Note: the PDK is modified. The flow below ran on IHP SG13G2 with a modified .lib file, in which the cells' delays, pin capacitances and power were randomly rescaled. The results are therefore not those of the original IHP SG13G2. The other PDK files (.lef, .gds, wire RC) are unchanged.

$ cat src/rtl/qam_cdc_hs_tx_pkg.sv
// Shared types and default sizing for the 64-QAM source-side CDC handshake.
package qam_cdc_pkg;

  typedef enum logic [1:0] {
    IDLE,
    REQ,
    RELEASE
  } state_t;

  localparam int DEF_DATA_W      = 6;
  localparam int DEF_TIMEOUT_CYC = 1024;
  localparam int DEF_CNT_W       = 16;

endpackage

$ cat src/rtl/qam_cdc_hs_tx_if.sv
// Upstream valid/ready word stream plus the req/ack/data crossing bundle.
interface qam_cdc_hs_tx_if
  import qam_cdc_pkg::*;
#(
  parameter int DATA_W = DEF_DATA_W
);

  logic              s_valid;
  logic [DATA_W-1:0] s_data;
  logic              s_ready;
  logic              cdc_req;
  logic [DATA_W-1:0] cdc_data;
  logic              cdc_ack_async;

  // master: upstream producer together with the destination-side acknowledger
  modport master (
    output s_valid, s_data, cdc_ack_async,
    input  s_ready, cdc_req, cdc_data
  );

  // slave: the handshake transmitter
  modport slave (
    input  s_valid, s_data, cdc_ack_async,
    output s_ready, cdc_req, cdc_data
  );

endinterface

$ cat src/rtl/qam_cdc_hs_tx_sync.sv
// 1-bit two-flop synchronizer with synchronous active-low reset.
module cdc_sync_2ff_sr (
  input  logic clk,
  input  logic rst_n,
  input  logic d,
  output logic q
);

  logic meta;

  always_ff @(posedge clk) begin
    if (!rst_n) begin
      meta <= 1'b0;
      q    <= 1'b0;
    end else begin
      meta <= d;
      q    <= meta;
    end
  end

endmodule

$ cat src/rtl/qam_cdc_hs_tx.sv
// Source end of a 4-phase req/ack crossing: latches one word, runs the full
// req/ack cycle, counts completed transfers and flags stalled phases.
module qam_cdc_hs_tx
  import qam_cdc_pkg::*;
#(
  parameter int DATA_W      = DEF_DATA_W,
  parameter int TIMEOUT_CYC = DEF_TIMEOUT_CYC,
  parameter int CNT_W       = DEF_CNT_W
) (
  input  logic             clk,
  input  logic             rst_n,
  qam_cdc_hs_tx_if.slave   bus,
  output logic             busy,
  output logic [CNT_W-1:0] xfer_count,
  output logic             err_timeout,
  input  logic             err_clr
);

  localparam int PH_W = $clog2(TIMEOUT_CYC + 1);
  localparam logic [PH_W-1:0] PH_MAX = PH_W'(TIMEOUT_CYC);

  state_t            state, state_nxt;
  logic              ack_s;
  logic              req_q, req_nxt;
  logic [DATA_W-1:0] data_q, data_nxt;
  logic [PH_W-1:0]   phase_q, phase_nxt;
  logic [CNT_W-1:0]  count_q, count_nxt;
  logic              err_q, err_set;
  logic              ready;

  cdc_sync_2ff_sr u_ack_sync (
    .clk   (clk),
    .rst_n (rst_n),
    .d     (bus.cdc_ack_async),
    .q     (ack_s)
  );

  // A stale acknowledge keeps the source closed until the destination lets go.
  assign ready         = (state == IDLE) && !ack_s;
  assign bus.s_ready   = ready;
  assign bus.cdc_req   = req_q;
  assign bus.cdc_data  = data_q;
  assign busy          = (state != IDLE);
  assign xfer_count    = count_q;
  assign err_timeout   = err_q;

  always_ff @(posedge clk) begin
    if (!rst_n) begin
      state   <= IDLE;
      req_q   <= 1'b0;
      data_q  <= '0;
      phase_q <= '0;
      count_q <= '0;
      err_q   <= 1'b0;
    end else begin
      state   <= state_nxt;
      req_q   <= req_nxt;
      data_q  <= data_nxt;
      phase_q <= phase_nxt;
      count_q <= count_nxt;
      if (err_set) begin
        err_q <= 1'b1;
      end else if (err_clr) begin
        err_q <= 1'b0;
      end
    end
  end

  always_comb begin
    state_nxt = state;
    req_nxt   = req_q;
    data_nxt  = data_q;
    count_nxt = count_q;
    phase_nxt = phase_q;
    if ((state != IDLE) && (phase_q != PH_MAX)) begin
      phase_nxt = phase_q + PH_W'(1);
    end

    case (state)
      IDLE: begin
        if (ready && bus.s_valid) begin
          data_nxt  = bus.s_data;
          req_nxt   = 1'b1;
          state_nxt = REQ;
          phase_nxt = '0;
        end
      end
      REQ: begin
        if (ack_s) begin
          req_nxt   = 1'b0;
          state_nxt = RELEASE;
          phase_nxt = '0;
        end
      end
      RELEASE: begin
        if (!ack_s) begin
          state_nxt = IDLE;
          count_nxt = count_q + CNT_W'(1);
        end
      end
      default: begin
        state_nxt = IDLE;
        req_nxt   = 1'b0;
      end
    endcase

    // Flag only on the edge the counter arrives at the limit, so a clear
    // issued while it sits saturated is not immediately overridden.
    err_set = (state != IDLE) && (phase_nxt == PH_MAX) && (phase_q != PH_MAX);
  end

endmodule

$ cat src/flat_wrapper.sv
// flat-port wrapper written by rule: the top's interface ports become plain ports
module qam_cdc_hs_tx_flat import qam_cdc_pkg::*;
#(
  parameter int DATA_W      = DEF_DATA_W,
  parameter int TIMEOUT_CYC = DEF_TIMEOUT_CYC,
  parameter int CNT_W       = DEF_CNT_W
)
  (clk, rst_n, busy, xfer_count, err_timeout, err_clr, bus_s_valid, bus_s_data, bus_cdc_ack_async, bus_s_ready, bus_cdc_req, bus_cdc_data);
  qam_cdc_hs_tx_if #(.DATA_W(DATA_W)) bus_i ();
  input  logic clk;
  input  logic rst_n;
  output logic busy;
  output logic [CNT_W-1:0] xfer_count;
  output logic err_timeout;
  input  logic err_clr;
  input wire logic [$bits(bus_i.s_valid)-1:0] bus_s_valid;
  input wire logic [$bits(bus_i.s_data)-1:0] bus_s_data;
  input wire logic [$bits(bus_i.cdc_ack_async)-1:0] bus_cdc_ack_async;
  output wire logic [$bits(bus_i.s_ready)-1:0] bus_s_ready;
  output wire logic [$bits(bus_i.cdc_req)-1:0] bus_cdc_req;
  output wire logic [$bits(bus_i.cdc_data)-1:0] bus_cdc_data;
  assign bus_i.s_valid = bus_s_valid;
  assign bus_i.s_data = bus_s_data;
  assign bus_i.cdc_ack_async = bus_cdc_ack_async;
  assign bus_s_ready = bus_i.s_ready;
  assign bus_cdc_req = bus_i.cdc_req;
  assign bus_cdc_data = bus_i.cdc_data;
  qam_cdc_hs_tx #(.DATA_W(DATA_W), .TIMEOUT_CYC(TIMEOUT_CYC), .CNT_W(CNT_W)) u_core (.clk(clk), .rst_n(rst_n), .bus(bus_i), .busy(busy), .xfer_count(xfer_count), .err_timeout(err_timeout), .err_clr(err_clr));
endmodule
$ cat config.mk
export PLATFORM = ihp-sg13g2
export DESIGN_NAME = qam_cdc_hs_tx_flat
export DESIGN_NICKNAME = d
export VERILOG_FILES = /design/src/rtl/qam_cdc_hs_tx_pkg.sv /design/src/rtl/qam_cdc_hs_tx_if.sv /design/src/rtl/qam_cdc_hs_tx_sync.sv /design/src/rtl/qam_cdc_hs_tx.sv /design/src/flat_wrapper.sv
export SDC_FILE = /design/constraint.sdc
export NUM_CORES = 1
export LEC_CHECK = 0
export ABC_AREA = 1
export BUFFER_PORTS_ARGS = -buffer_cell sg13g2_buf_1
export CORE_MARGIN = 20
export CORE_UTILIZATION = 40
export CTS_BUF_LIST = sg13g2_buf_4
export DETAILED_ROUTE_END_ITERATION = 8
export LIB_FILES = /design/modified/sg13g2_stdcell_typ_1p20V_25C.lib
export PLACE_DENSITY = 0.62
export SYNTH_ARGS = -nofsm -noshare
export SYNTH_HDL_FRONTEND = slang
export SYNTH_SLANG_ARGS = --single-unit
$ cat constraint.sdc
create_clock -name clk -period 1.54 [get_ports clk]
set_input_delay 0.231 -clock clk [delete_from_list [all_inputs] [get_ports clk]]
set_output_delay 0.231 -clock clk [all_outputs]
set_load 0.005 [all_outputs]
$ cat ihp-sg13g2_excerpts/config.mk
# Some lines of ihp-sg13g2/config.mk
# The design's config.mk overrides what is set with ?=.
export DONT_USE_CELLS += \
sg13g2_lgcp_1 \
sg13g2_sighold \
sg13g2_slgcp_1 \
sg13g2_dfrbp_2
export MIN_ROUTING_LAYER    ?= Metal2
export MAX_ROUTING_LAYER    ?= Metal5
$ cat ihp-sg13g2_excerpts/tech.lef
# Some lines of ihp-sg13g2/lef/sg13g2_tech.lef
LAYER Metal2
  TYPE ROUTING ;
  DIRECTION VERTICAL ;
  PITCH 0.48 ;
  WIDTH 0.20 ;
END Metal2
LAYER Metal3
  TYPE ROUTING ;
  DIRECTION HORIZONTAL ;
  PITCH 0.42 ;
  WIDTH 0.20 ;
END Metal3
LAYER Metal4
  TYPE ROUTING ;
  DIRECTION VERTICAL ;
  PITCH 0.48 ;
  WIDTH 0.20 ;
END Metal4
LAYER Metal5
  TYPE ROUTING ;
  DIRECTION HORIZONTAL ;
  PITCH 0.42 ;
  WIDTH 0.20 ;
END Metal5
# Some lines of ihp-sg13g2/lef/sg13g2_stdcell.lef
SITE CoreSite
  CLASS CORE ;
  SIZE 0.48 BY 3.78 ;
END CoreSite
$ cat ihp-sg13g2_excerpts/setRC.tcl
# Some lines of ihp-sg13g2/setRC.tcl
# Resistance in kohm and capacitance in pF, per um of wire. Final timing uses extracted values instead.
set_layer_rc -layer Metal2 -resistance 2.53519E-03 -capacitance 1.69121E-04
set_layer_rc -layer Metal3 -resistance 1.54329E-03 -capacitance 1.82832E-04
set_layer_rc -layer Metal4 -resistance 6.31424E-04 -capacitance 1.66454E-04
set_layer_rc -layer Metal5 -resistance 6.84051E-04 -capacitance 8.57431E-05
set_wire_rc -signal -resistance 2.07259E-03 -capacitance 1.73072E-04
set_wire_rc -clock -resistance 2.48603E-03 -capacitance 1.44812E-04
$ cat ihp-sg13g2_excerpts/modified/cells.lib
/* Modified .lib (not the original IHP SG13G2 values) */
/* Excerpt of the modified library that the flow read. Cells: for some kinds of gate, the type with
   the most total area after synthesis of the first run. It also covers part of the worst setup path
   after layout of the first run. Delay tables are given for some arcs of that path, cut to the rows
   and columns near its slews and loads. Of an arc's conditions, only those that set its delay on
   the path are kept. Further tables are examples, with their first few index points only.
   Everything else is left out. */
/* /design/modified/sg13g2_stdcell_typ_1p20V_25C.lib (modified) */
library (sg13g2_stdcell_typ_1p20V_25C) {
  delay_model : table_lookup;
  capacitive_load_unit (1,pf);
  leakage_power_unit : "1pW";
  time_unit : "1ns";
  voltage_unit : "1V";
  nom_voltage : 1.2;
  power_lut_template (POWER_7x7ds1) {
    variable_1 : input_transition_time;
    variable_2 : total_output_net_capacitance;
  }
  lu_table_template (TIMING_DELAY_7x7ds1) {
    variable_1 : input_net_transition;
    variable_2 : total_output_net_capacitance;
  }
  power_lut_template (passive_POWER_7x1ds1) {
    variable_1 : input_transition_time;
  }
  cell (sg13g2_a21o_1) {
    area : 12.7008;
    pin (X) {
      direction : "output";
      function : "((A1*A2)+B1)";
      timing () {
        related_pin : "A1";
        timing_sense : positive_unate;
        timing_type : combinational;
        when : "!B1";
        cell_rise (TIMING_DELAY_7x7ds1) {
          index_1 ("0.0186, 0.0966");
          index_2 ("0.001, 0.0234");
          values ( \
            "0.0533073, 0.0999636", \
            "0.0769844, 0.123723" \
          );
        }
      }
    }
    pin (A1) {
      direction : "input";
      capacitance : 0.00315239;
    }
    pin (A2) {
      direction : "input";
      capacitance : 0.00325651;
    }
    pin (B1) {
      direction : "input";
      capacitance : 0.00305269;
    }
  }
  cell (sg13g2_a21oi_1) {
    area : 9.072;
    cell_leakage_power : 242.691;
    pin (Y) {
      direction : "output";
      function : "!((A1*A2)+B1)";
      timing () {
        related_pin : "A1";
        timing_sense : negative_unate;
        timing_type : combinational;
        cell_fall (TIMING_DELAY_7x7ds1) {
          index_1 ("0.0966, 0.174");
          index_2 ("0.001, 0.0234");
          values ( \
            "0.0452975, 0.116349", \
            "0.0573318, 0.140736" \
          );
        }
      }
      internal_power () {
        related_pin : "B1";
        rise_power (POWER_7x7ds1) {
          index_1 ("0.0186, 0.0966, 0.174");
          index_2 ("0.001, 0.0234, 0.039");
          values ( \
            "0.00121263, 0.00145457, 0.00143226", \
            "0.00118049, 0.00132001, 0.00134598", \
            "0.00126376, 0.00127861, 0.00131079" \
          );
        }
      }
    }
    pin (A1) {
      direction : "input";
      capacitance : 0.00349615;
    }
    pin (A2) {
      direction : "input";
      capacitance : 0.00353741;
    }
    pin (B1) {
      direction : "input";
      capacitance : 0.00333882;
    }
  }
  cell (sg13g2_and3_1) {
    area : 12.7008;
    cell_leakage_power : 261.058;
    pin (X) {
      direction : "output";
      function : "(A*B*C)";
      timing () {
        related_pin : "A";
        timing_sense : positive_unate;
        timing_type : combinational;
        cell_rise (TIMING_DELAY_7x7ds1) {
          index_1 ("0.0186, 0.0966");
          index_2 ("0.001, 0.0234");
          values ( \
            "0.0881024, 0.162198", \
            "0.119266, 0.193862" \
          );
        }
      }
    }
    pin (A) {
      direction : "input";
      capacitance : 0.00268786;
    }
    pin (B) {
      direction : "input";
      capacitance : 0.00266527;
    }
    pin (C) {
      direction : "input";
      capacitance : 0.00267383;
    }
  }
  cell (sg13g2_buf_1) {
    area : 7.2576;
    cell_leakage_power : 253.729;
    pin (X) {
      direction : "output";
      function : "A";
      timing () {
        related_pin : "A";
        timing_sense : positive_unate;
        timing_type : combinational;
        cell_rise (TIMING_DELAY_7x7ds1) {
          index_1 ("0.0186, 0.0966");
          index_2 ("0.001, 0.0234");
          values ( \
            "0.0397607, 0.092252", \
            "0.0663794, 0.119382" \
          );
        }
      }
    }
    pin (A) {
      direction : "input";
      capacitance : 0.00215022;
    }
  }
  cell (sg13g2_dfrbpq_1) {
    area : 48.9888;
    cell_leakage_power : 913.824;
    pin (Q) {
      direction : "output";
      function : "IQ";
      timing () {
        related_pin : "CLK";
        timing_sense : non_unate;
        timing_type : rising_edge;
        cell_rise (TIMING_DELAY_7x7ds1) {
          index_1 ("0.0186, 0.0966");
          index_2 ("0.0234, 0.039");
          values ( \
            "0.208263, 0.24898", \
            "0.24412, 0.284946" \
          );
        }
      }
    }
    pin (CLK) {
      direction : "input";
      capacitance : 0.00274198;
      internal_power () {
        rise_power (passive_POWER_7x1ds1) {
          index_1 ("0.0186, 0.0966, 0.174");
          values ( \
            "0.00673855, 0.0065029, 0.00651901" \
          );
        }
      }
    }
    pin (D) {
      direction : "input";
      capacitance : 0.00140542;
    }
    pin (RESET_B) {
      direction : "input";
      capacitance : 0.00503579;
    }
    ff (IQ,IQN) {
      clear : "RESET_B'";
      clocked_on : "CLK";
      next_state : "D";
    }
  }
  cell (sg13g2_inv_1) {
    area : 5.4432;
    cell_leakage_power : 146.797;
    pin (Y) {
      direction : "output";
      function : "!(A)";
      timing () {
        related_pin : "A";
        timing_sense : negative_unate;
        timing_type : combinational;
        cell_rise (TIMING_DELAY_7x7ds1) {
          index_1 ("0.0186, 0.0966");
          index_2 ("0.001, 0.0234, 0.039");
          values ( \
            "0.0220042, 0.0908397, 0.137107", \
            "0.0426217, 0.136296, 0.184406" \
          );
        }
      }
    }
    pin (A) {
      direction : "input";
      capacitance : 0.00372769;
    }
  }
  cell (sg13g2_nand2_1) {
    area : 7.2576;
    cell_leakage_power : 198.239;
    pin (Y) {
      direction : "output";
      function : "!(A*B)";
    }
    pin (A) {
      direction : "input";
      capacitance : 0.00378057;
    }
    pin (B) {
      direction : "input";
      capacitance : 0.00390134;
    }
  }
  cell (sg13g2_nand3_1) {
    area : 9.072;
    pin (Y) {
      direction : "output";
      function : "!(A*B*C)";
      timing () {
        related_pin : "A";
        timing_sense : negative_unate;
        timing_type : combinational;
        cell_fall (TIMING_DELAY_7x7ds1) {
          index_1 ("0.0186, 0.0966, 0.174");
          index_2 ("0.001, 0.0234");
          values ( \
            "0.0369009, 0.151404", \
            "0.0583133, 0.182348", \
            "0.0719319, 0.211956" \
          );
        }
      }
    }
    pin (A) {
      direction : "input";
      capacitance : 0.0037725;
    }
    pin (B) {
      direction : "input";
      capacitance : 0.00394243;
    }
    pin (C) {
      direction : "input";
      capacitance : 0.00390271;
    }
  }
  cell (sg13g2_nor2_1) {
    area : 7.2576;
    cell_leakage_power : 206.48;
    pin (Y) {
      direction : "output";
      function : "!(A+B)";
      internal_power () {
        related_pin : "B";
        rise_power (POWER_7x7ds1) {
          index_1 ("0.0186, 0.0966, 0.174");
          index_2 ("0.001, 0.0234");
          values ( \
            "0.00173909, 0.00206437", \
            "0.00167415, 0.00186717", \
            "0.00179412, 0.00184995" \
          );
        }
      }
    }
    pin (A) {
      direction : "input";
      capacitance : 0.00392248;
    }
    pin (B) {
      direction : "input";
      capacitance : 0.00376559;
    }
  }
  cell (sg13g2_nor2_2) {
    area : 10.8864;
    pin (Y) {
      direction : "output";
      function : "!(A+B)";
      timing () {
        related_pin : "B";
        timing_sense : negative_unate;
        timing_type : combinational;
        cell_rise (TIMING_DELAY_7x7ds1) {
          index_1 ("0.0186, 0.0966, 0.174");
          index_2 ("0.001, 0.0234");
          values ( \
            "0.0288866, 0.092365", \
            "0.047974, 0.123915", \
            "0.0577958, 0.1503" \
          );
        }
      }
    }
    pin (A) {
      direction : "input";
      capacitance : 0.00748628;
    }
    pin (B) {
      direction : "input";
      capacitance : 0.00722957;
    }
  }
  cell (sg13g2_nor2b_1) {
    area : 9.072;
    pin (Y) {
      direction : "output";
      function : "!(A+!B_N)";
      timing () {
        related_pin : "B_N";
        timing_sense : positive_unate;
        timing_type : combinational;
        cell_rise (TIMING_DELAY_7x7ds1) {
          index_1 ("0.0186, 0.0966, 0.174");
          index_2 ("0.001, 0.0234");
          values ( \
            "0.0668583, 0.188975", \
            "0.098049, 0.220396", \
            "0.1181, 0.240615" \
          );
        }
      }
    }
    pin (A) {
      direction : "input";
      capacitance : 0.00377129;
    }
    pin (B_N) {
      direction : "input";
      capacitance : 0.00292305;
    }
  }
  cell (sg13g2_o21ai_1) {
    area : 9.072;
    cell_leakage_power : 170.964;
    pin (Y) {
      direction : "output";
      function : "!((A1+A2)*B1)";
      timing () {
        related_pin : "B1";
        timing_sense : negative_unate;
        timing_type : combinational;
        when : "(!A1 * A2)";
        cell_rise (TIMING_DELAY_7x7ds1) {
          index_1 ("0.0186, 0.0966");
          index_2 ("0.001, 0.0234, 0.039");
          values ( \
            "0.0262113, 0.103863, 0.156151", \
            "0.049992, 0.147256, 0.200681" \
          );
        }
      }
    }
    pin (A1) {
      direction : "input";
      capacitance : 0.00377614;
    }
    pin (A2) {
      direction : "input";
      capacitance : 0.00374147;
    }
    pin (B1) {
      direction : "input";
      capacitance : 0.00359479;
    }
  }
  cell (sg13g2_tiehi) {
    area : 7.2576;
    cell_leakage_power : 149.811;
    pin (L_HI) {
      direction : "output";
      function : "1";
    }
  }
  cell (sg13g2_xnor2_1) {
    area : 14.5152;
    cell_leakage_power : 344.738;
    pin (Y) {
      direction : "output";
      function : "!(A^B)";
      timing () {
        related_pin : "A";
        timing_sense : non_unate;
        timing_type : combinational;
        cell_rise (TIMING_DELAY_7x7ds1) {
          index_1 ("0.0186, 0.0966, 0.174");
          index_2 ("0.001, 0.0234, 0.039");
          values ( \
            "0.0407971, 0.139811, 0.20726", \
            "0.0614534, 0.163937, 0.231659", \
            "0.0742854, 0.184775, 0.253082" \
          );
        }
      }
    }
    pin (A) {
      direction : "input";
      capacitance : 0.00702724;
    }
    pin (B) {
      direction : "input";
      capacitance : 0.00636039;
    }
  }
}
# results with the modified .lib
* After elaboration in Yosys (flattened, before gate mapping) *
Cells that the tools add are included.

operators by class
  $add $sub $neg = 2
  equal/unequal tests = 7
  mux-type cells = 13
  bitwise logic cells = 2
  reductions and logical operators = 13

operators by type and width
  kind                                                  number
  2-to-1 mux 11 bit                                     3
  one-hot mux 11 bit (2 select lines)                   1
  adder 16 x 1 -> 16 bit (second input constant)        1
  adder 11 x 1 -> 11 bit (second input constant)        1
  equality test 11 bit (second input constant)          1
  != test 11 bit (second input constant)                1
  2-to-1 mux 2 bit                                      3
  != test 2 bit (second input constant)                 3
  one-hot mux 2 bit (3 select lines)                    1
  AND reduction 3 bit                                   2
  logical AND 1 bit                                     5
  2-to-1 mux 1 bit                                      4
  AND reduction 2 bit                                   2
  nonzero test 2 bit                                    2
  one-hot mux 1 bit (3 select lines)                    1
  equality test 2 x 1 -> 1 bit (second input constant)  1
  equality test 2 bit (second input constant)           1
  logical NOT 2 bit                                     1
  inverter 1 bit                                        2
  logical NOT 1 bit                                     1

word-level totals
  register bits = 39
  input port bits = 11
  output and inout port bits = 26
  logic and storage cells = 45

* Longest topological paths before layout *
Gate-level depths: netlist of the first run.

  depth after elaboration = 9
  depth in mapped cells = 15
  mapped depth without buffers = 15

* By module *
A second synthesis of the first run with hierarchy kept.

unflattened totals
  cell total of the unflattened synthesis = 217
  area, all modules = 3447.3 µm²

by module, submodules not included
  module           times used  cells each  area each (µm²)  sequential area each (µm²)
  qam_cdc_hs_tx    1           210         3307.6           1812.6
  cdc_sync_2ff_sr  1           7           139.7            98.0

* Worst setup path before layout of the first run *
Ideal clock, no wire load.

  path kind = reg2reg
  from = register u_core.state[1]
  to = register u_core.count_q[11], in the netlist u_core.xfer_count[11]
  library setup time = 0.117 ns
  arrival = 1.239 ns
  data required time = 1.423 ns
  path slack = 0.184 ns
  cell stages (with the launch flop) = 16
  buffers on the path = 0
  period minus slack after synthesis = 1.356 ns
  path through = dfrbpq_1 > inv_4 > nor2_2 > nand2_2 > nor3_2 > nand2_2 > nor2b_2 > nand2_2 > nor2_2 > nand2_2 > nor2_2 > nand2_2 > nor2_2 > nand2_1 > nor2b_2 > nor3_2

between the ends
  word-level cells in the longest chain between the ends = 2

ends and longest elaborated chain
  item                           RTL line             RTL
  from (decl)                    qam_cdc_hs_tx.sv:22  state_t state, state_nxt;
  from (signal assigned)         qam_cdc_hs_tx.sv:56  state <= state_nxt;
  equality test 2 bit            qam_cdc_hs_tx.sv:79  case (state)
  AND reduction 2 bit (no line)  --
  to (signal assigned)           qam_cdc_hs_tx.sv:60  count_q <= count_nxt;
  to (decl)                      qam_cdc_hs_tx.sv:27  logic [CNT_W-1:0] count_q, count_nxt;

No other way between the ends.
A chain may end at the register's enable or synchronous reset.

* Worst setup path in the final report of the first run *
  from = register u_core.state[0]
  to = register u_core.err_q, in the netlist u_core.err_timeout

between the ends
  word-level cells in the longest chain between the ends = 9
  elaborated cells on any way between the ends = 15
  classes of those cells = 2 x eq/ne; 5 x mux; 8 x reduce/logical

ends and longest elaborated chain
  item                                                            RTL line                                  RTL
  nonzero test 2 bit / logical NOT 2 bit (equally long branches)  --
  logical AND 1 bit, on equally long branches                     qam_cdc_hs_tx.sv:75, qam_cdc_hs_tx.sv:39
  2-to-1 mux 11 bit / logical AND 1 bit (equally long branches)   qam_cdc_hs_tx.sv:75, qam_cdc_hs_tx.sv:81
  2-to-1 mux 11 bit, on equally long branches                     qam_cdc_hs_tx.sv:89, qam_cdc_hs_tx.sv:81
  one-hot mux 11 bit (2 select lines)                             qam_cdc_hs_tx.sv:79
  equality test 11 bit                                            qam_cdc_hs_tx.sv:109                      err_set = (state != IDLE) && (phase_nxt == PH_MAX) && (phase_q != PH_MAX);
  logical AND 1 bit * (2 in a row)                                qam_cdc_hs_tx.sv:109
  2-to-1 mux 1 bit / nonzero test 2 bit (equally long branches)   --
  to (signal assigned)                                            qam_cdc_hs_tx.sv:54                       err_q <= 1'b0;
  to (signal assigned)                                            qam_cdc_hs_tx.sv:62                       err_q <= 1'b1;
  to (signal assigned)                                            qam_cdc_hs_tx.sv:64                       err_q <= 1'b0;
  to (decl)                                                       qam_cdc_hs_tx.sv:28                       logic err_q, err_set;

Mark *: on every way between the ends. The rest lies on a longest branch, timed or not.

* The excerpt's cells in the synthesized netlist of the first run *
cells by type
  cell              number  total area (µm²)
  dfrbpq_1          39      1910.6
  nor2_1            29      210.5
  a21oi_1           23      208.7
  inv_1             35      190.5
  nand2_1           23      166.9
  nor2_2            9       98.0
  nand3_1           10      90.7
  o21ai_1           8       72.6
  xnor2_1           3       43.5
  nor2b_1           4       36.3
  buf_1             4       29.0
  and3_1            2       25.4
  a21o_1            1       12.7
  tiehi             1       7.3
  other types (12)  41      433.6
  all cells         232     3536.3

* Cell delays on the worst setup path of the routed design of the first run *
Extracted parasitics: loads include the wires, and delays are computed at the effective capacitance, not at the whole load.

start of the path
  path kind = reg2reg
  clock arrival at the launching flip-flop = 0.1761 ns

arc by arc
  cell      arc       edge in and out  wire delay to the input (ns)  input slew (ns)  output load (pF)  arc delay (ns)
  dfrbpq_1  CLK -> Q  rise -> rise     0.0000                        0.0336           0.0306            0.2338
  nor2_2    A -> Y    rise -> fall     0.0002                        0.1218           0.0212            0.0894
  nor2_2    B -> Y    fall -> rise     0.0002                        0.0599           0.0179            0.0918
  nand2_2   A -> Y    rise -> fall     0.0001                        0.0870           0.0121            0.0628
  nor2_2    B -> Y    fall -> rise     0.0001                        0.0478           0.0190            0.0906
  nand3_1   A -> Y    rise -> fall     0.0001                        0.0896           0.0104            0.1082
  nor2_2    B -> Y    fall -> rise     0.0001                        0.0954           0.0140            0.0918
  nand3_1   A -> Y    rise -> fall     0.0001                        0.0777           0.0117            0.1110
  nor2_2    B -> Y    fall -> rise     0.0001                        0.1021           0.0198            0.1133
  a21oi_1   A1 -> Y   rise -> fall     0.0001                        0.0997           0.0066            0.0636
  o21ai_1   B1 -> Y   fall -> rise     0.0001                        0.0451           0.0106            0.0704
  nor2b_1   B_N -> Y  rise -> rise     0.0001                        0.1374           0.0039            0.1244
  a21o_1    A1 -> X   rise -> rise     0.0000                        0.0479           0.0018            0.0639

at the end point
  arrival = 1.4925 ns
  data required time = 1.6115 ns
  path slack = 0.1190 ns

# results with the modified .lib
==> results_dict.tcl, run 1 <==
set metrics [dict create \
    syn-instance-count 232 \
    slew_viol_final 0 \
    layout-area-overhead-vs-synth_pct 20.42 \
    first_global_vias 1656 \
    pwr-share-clk_pct 27.2 \
    yosysSeqAreaShare_pct 54.03 \
    postCtsHoldBufs 0 \
    avgRoutedWirePerCell_um 17.74 \
    crit_arrival_ns 1.49 \
    worstMarginPinSlew_ns 0.1939 \
    die-width_um 134.0 \
    switching_share_pct 23.33 \
    htreeDepth 3 \
    pwr-share-seq_pct 65.8 \
    intPower_mw 1.003 \
    firstDrtPassIters 4 \
    gp_congestion 0.4734 \
    setup_ws_ns 0.1190 \
    crit_path_start_kind "register" \
    placement_rows 24 \
    cts_resized 0 \
    fmax_mhz 703.7 \
    drv_fanout 0 \
    yosysWarnings 1 \
    critPathMaxFanout 5 \
    synth_top_cells_by_count "dfrbpq_1 (39), inv_1 (35), nor2_1 (29)" \
    synth-seq-cells 39 \
    hold_class "input pin to register" \
    finalSetupViolCount 0 \
    yosysUniqueCellTypes 26 \
    clk_path_buf_depth 2 \
    routed_wl_mm 5.694 \
    synthTopCellsByArea "dfrbpq_1 (54%), nor2_1 (6.0%), a21oi_1 (5.9%), inv_1 (5.4%), nand2_1 (4.7%)" \
    clk_pin_slew_ns 0.03 \
    ant_nets 0 \
    vias 1579 \
    timing.final.crit_share_pct 92.27 \
    hold_viol 0 \
    clock_latency_ns 0.18 \
    viasPerCell 4.919 \
    register_area_um2 1912 \
    place_ws_ns 0.1002 \
    grt_max_degree 9 \
    synth_top_area_share_pct 54.03 \
    end_kind "register" \
    critical_path_class "register to register" \
    rsz0062_at_grt "no" \
    dp_hpwl_mm 4.542 \
    start_util_pct 41.65 \
    postCtsSetupBuffers 0 \
    relSlewSlack_pct 92.27 \
    vdd_drop_max_mv 3.560 \
    dieArea_um2 17960 \
    netlist_area_um2 3536 \
    cts_tree "done" \
    portBuffers 36 \
    num_antenna_cells 0 \
    maxCapViolations 0 \
    grt_use_total_pct 4.804 \
    fin_nets 333 \
    tns_ns 0 \
    p_comb_share_pct 7.0 \
    overflow 0 \
    synth_most_common_cell "dfrbpq_1" \
    antenna_found_initial 0 \
    worstPathRequired_ns 1.61 \
    yosysTopAreaCell "dfrbpq_1" \
    core-area_um2 8491 \
    status "completed" \
    power.switching_mw 0.3053 \
    leakagePower_nw 686.2 \
    grt_pass1_wl_mm 9.280 \
    power_density_nw_per_um2 307.3 \
    syn_area_per_cell_um2 15.24 \
    multi_input_area_um2 1374 \
    nWellTaps 0 \
    drtIter0Drc 85 \
    cts.sinks 39 \
    die_y_um 134.0 \
    n_fill_cell 517 \
    drc 0 \
    drive_gt1_share_pct 11.84 \
    fin_crit_ns 1.421 \
    fin_area_um2 4258 \
    dpl_cell_area_um2 4111 \
    synth_ff_type "dfrbpq_1" \
    cts_made_buffers 9 \
    clock-skew-final_ns 0.004445 \
    clockRootBuffer "buf_4" \
    pin_count 37 \
]
-- routing by layer --
layer   GRT usage [%]  wire [um]  up-vias
Metal1              -          -      911
Metal2          12.92       3362      658
Metal3          7.050       2285       10
Metal4              0         46        0
Metal5              0          0        -
-- cell usage in the layout, fill, tap and decap left out, drive strengths merged --
cell type	count
xor2	1
a21o	1
dfrbpq	39
nand3	10
nand3b	1
nor2b	6
o21ai	8
nand2	32
xnor2	3
nor2	38
a21oi	23
and2	1
nand2b	1
and3	2
nor4	2
buf	55
nand4	3
inv	38
tiehi	39
nor3	18
-- layout make-up --
type	instances	share of cell area (%)
multi-input combinational	150	32.25
tie	39	6.647
sequential	39	44.91
timing repair buffer	45	7.712
inverter	38	5.070
clock buffer	10	3.409
-- path summary, 6_finish.rpt --
check                           depth (start not counted)              startpoint                      to  slack [ns]
worst max register to register                         12         u_core.state[0]      u_core.err_timeout        0.12
worst min register to register                          2  u_core.u_ack_sync.meta     u_core.u_ack_sync.q        0.24
worst min-delay path                                    3       bus_cdc_ack_async  u_core.u_ack_sync.meta        0.19
worst max-delay path                                   12         u_core.state[0]      u_core.err_timeout        0.12
-- stage by stage --
stage	hold slack (ns)	cells	util [%]	power, mW
after detailed placement	0.2332	311	48.42	0.9610
after global routing	0.1749	321	50.15	1.383
after global placement	0.2334	311	48.42	0.9605
after CTS	0.1792	321	50.13	1.330
after floorplan	0.2309	270	-	0.9303
final	0.1851	321	50.15	1.309
-- kinds of logic after synthesis --
family | after synthesis | share of synthesized area, %
simple gates | 114 | 28.89
xor+xnor | 4 | 1.642
buf+inv | 42 | 6.927
other cells | 1 | 0.2052
compound gates | 32 | 8.312
flops | 39 | 54.03
-- power by group through the flow --
stage | sequential (mW) | clock, mW | combinational, mW
after global placement | 0.868 | 0 | 0.0923
after global routing | 0.862 | 0.412 | 0.109
after floorplan | 0.869 | 0 | 0.0616
after detailed placement | 0.869 | 0 | 0.0923
after CTS | 0.860 | 0.377 | 0.0930
final | 0.861 | 0.356 | 0.0916
-- flip-flops by register name (all words and copies together), names as in the netlist --
signal	flops
u_core.xfer_count	16
u_core.phase_q	11
u_core.bus.cdc_data	6
u_core.state	2
u_core.bus.cdc_req	1
u_core.err_timeout	1
u_core.u_ack_sync.meta	1
u_core.u_ack_sync.q	1
-- worst max-delay path: stages, from the launching register on --
cell and delay, ns:
dfrbpq_1 0.23, nor2_2 0.09, nor2_2 0.09, nand2_2 0.06, nor2_2 0.09, nand3_1 0.11
nor2_2 0.09, nand3_1 0.11, nor2_2 0.11, a21oi_1 0.06, o21ai_1 0.07, nor2b_1 0.12
a21o_1 0.06
No activity file was read; power rests on OpenSTA's default activity.
==> run 2: changes to the inputs <==
--- a/config.mk
+++ b/config.mk
@@ -12,7 +12,8 @@
 export CTS_BUF_LIST = sg13g2_buf_4
 export DETAILED_ROUTE_END_ITERATION = 8
 export LIB_FILES = /design/modified/sg13g2_stdcell_typ_1p20V_25C.lib
-export PLACE_DENSITY = 0.62
+export MAX_ROUTING_LAYER = Metal4
+export PLACE_DENSITY = 0.65
 export SYNTH_ARGS = -nofsm -noshare
 export SYNTH_HDL_FRONTEND = slang
 export SYNTH_SLANG_ARGS = --single-unit
==> constraint.sdc (replaced) <==
create_clock -name clk -period 1.23 [get_ports clk]
set_input_delay 0.1845 -clock clk [delete_from_list [all_inputs] [get_ports clk]]
set_output_delay 0.1845 -clock clk [all_outputs]
set_load 0.005 [all_outputs]
# results with the modified .lib
==> run 2 against run 1 <==
Compared with the run above: global-route usage up 2.4 points; largest cell class unchanged; critical path depth up 1; critical endpoint unchanged; critical path type unchanged; maximum frequency up 12%; first-iteration DRC count down 12%; via count up 12%; the flow now finishes with violations (negative setup slack).
==> results_dict.tcl, run 2 (synthesis results as in run 1) <==
set metrics [dict create \
    status "complete, but fails checks" \
    violations "negative setup slack" \
    r2r_cells 13 \
    vdd_drop_max_mv 3.939 \
    fin_crit_ns 1.267 \
    worstMarginPinSlew_ns 0.1849 \
    clock_latency_ns 0.18 \
    overflow 0 \
    firstDrtPassIters 4 \
    power_density_nw_per_um2 373.5 \
    routed_wl_mm 6.385 \
    vias 1775 \
    ant_nets 0 \
    final_common_cell "buf_1" \
    timing.final.crit_share_pct 103.0 \
    fin_nets 382 \
    cts.sinks 39 \
    crit_arrival_ns 1.34 \
    grt_use_total_pct 7.207 \
    hold_class "input pin to register" \
    start_util_pct 41.65 \
    hold_start "bus_cdc_ack_async" \
    clk_pin_slew_ns 0.04 \
    avgRoutedWirePerCell_um 17.03 \
    whs_endpoint "u_core.u_ack_sync.meta" \
    fmax_mhz 789.1 \
    die-width_um 134.0 \
    critPathMaxFanout 4 \
    viasPerCell 4.733 \
    pin_count 37 \
    slew_viol_final 0 \
    drtIter0Drc 75 \
    num_antenna_cells 0 \
    layout-area-overhead-vs-synth_pct 33.45 \
    grt_max_degree 9 \
    r2r_setup_slack_ns -0.04 \
    r2r_start "u_core.state[1]" \
    core-area_um2 8491 \
    end_kind "register" \
    worstPathRequired_ns 1.30 \
    placement_rows 24 \
    maxCapViolations 0 \
    clock-skew-final_ns 0.006255 \
    mostFrequentLayoutCells "buf_1 (91), tiehi (39), dfrbpq_1 (35), inv_1 (33), nor2_1 (27)" \
    rsz0062_at_grt "yes" \
    largest_reg_flops 16 \
    htreeDepth 3 \
    clockRootBuffer "buf_4" \
    gp_congestion 0.5917 \
    clk_path_buf_depth 2 \
    grt_pass1_wl_mm 10.22 \
    dpl_cell_area_um2 4389 \
    cts_made_buffers 9 \
    leakagePower_nw 622.1 \
    dieArea_um2 17960 \
    critical_path_class "register to register" \
    first_global_vias 1807 \
    hold_viol 0 \
    r2r_end "u_core.err_timeout" \
    hold_slack_ns 0.1362 \
    holdPathStages 3 \
    drv_fanout 0 \
    portBuffers 36 \
    dp_hpwl_mm 4.985 \
    crit_path_start_kind "register" \
    finalSetupViolCount 4 \
    drive_gt1_share_pct 14.67 \
    fin_area_um2 4719 \
    setup_ws_ns -0.03732 \
    relSlewSlack_pct 92.63 \
    antenna_found_initial 0 \
    nWellTaps 0 \
    cts_tree "done" \
    postCtsHoldBufs 0 \
    die_y_um 134.0 \
    drc 0 \
]
-- run 2: cell count changes in the layout (fill, tap and decap cells not counted), moves of 3 or more --
cell	change
dfrbpq_2	+3
buf_1	+47
buf_4	+5
dfrbpq_1	-3
-- run 2: cell type report --
class	count	area (um^2)
clock buffer	15	217.7
fill	498	3772
inverter	38	219.5
multi-input combinational	150	1393
sequential	39	1918
tie	39	283.0
timing repair buffer	94	687.7
-- run 2: where the power goes --
part,switching (mW),internal [mW]
registers,0.0103,1.07
logic,0.101,0.0319
clock network,0.307,0.244
total,0.419,1.34
-- run 2: per-layer routing --
metal,wire [um],GRT usage (%),up-vias
Metal4,78,0,0
Metal5,0,-,-
Metal1,-,-,1014
Metal3,2566,7.669,16
Metal2,3739,13.80,745
-- run 2: worst max-delay path by stage --
stage / from / to
3_5_place_dp: u_core.state[1] / u_core.xfer_count[11]
4_1_cts: u_core.state[1] / u_core.xfer_count[11]
2_1_floorplan: u_core.state[1] / u_core.xfer_count[11]
6_report: u_core.state[1] / u_core.err_timeout
5_1_grt: u_core.state[1] / u_core.xfer_count[11]
3_3_place_gp: u_core.state[1] / u_core.xfer_count[11]
-- run 2: stage by stage --
step           TNS [ns]  total power, mW  setup WS (ns)  util (%)  cells
5_1_grt         -0.7083            1.846        -0.1458     55.58    375
3_5_place_dp   -0.08080            1.217       -0.04926     51.69    349
6_report       -0.07386            1.763       -0.03732     55.58    375
2_1_floorplan   -0.3581            1.165        -0.1089         -    270
3_3_place_gp   -0.04165            1.214       -0.03415     51.69    349
4_1_cts        -0.09540            1.778       -0.04011     54.38    365
-- run 2: critical path, stage by stage (launching register included) --
cell and delay (ns):
dfrbpq_2 0.20, buf_2 0.07, nor2_2 0.05, nor2_2 0.06, nand2_2 0.05, nor2_2 0.06, nand3_1 0.10, nor2_2 0.07
nand3_1 0.10, nor2_2 0.12, a21oi_1 0.05, o21ai_1 0.05, nor2b_1 0.12, a21o_1 0.07
-- run 2: repair_timing --
action	in CTS	in global routing
pin swaps	2	8
endpoints found under the setup margin	6	10
setup buffers	1	11
hold endpoints to repair	0	0
gates resized for setup	1	10
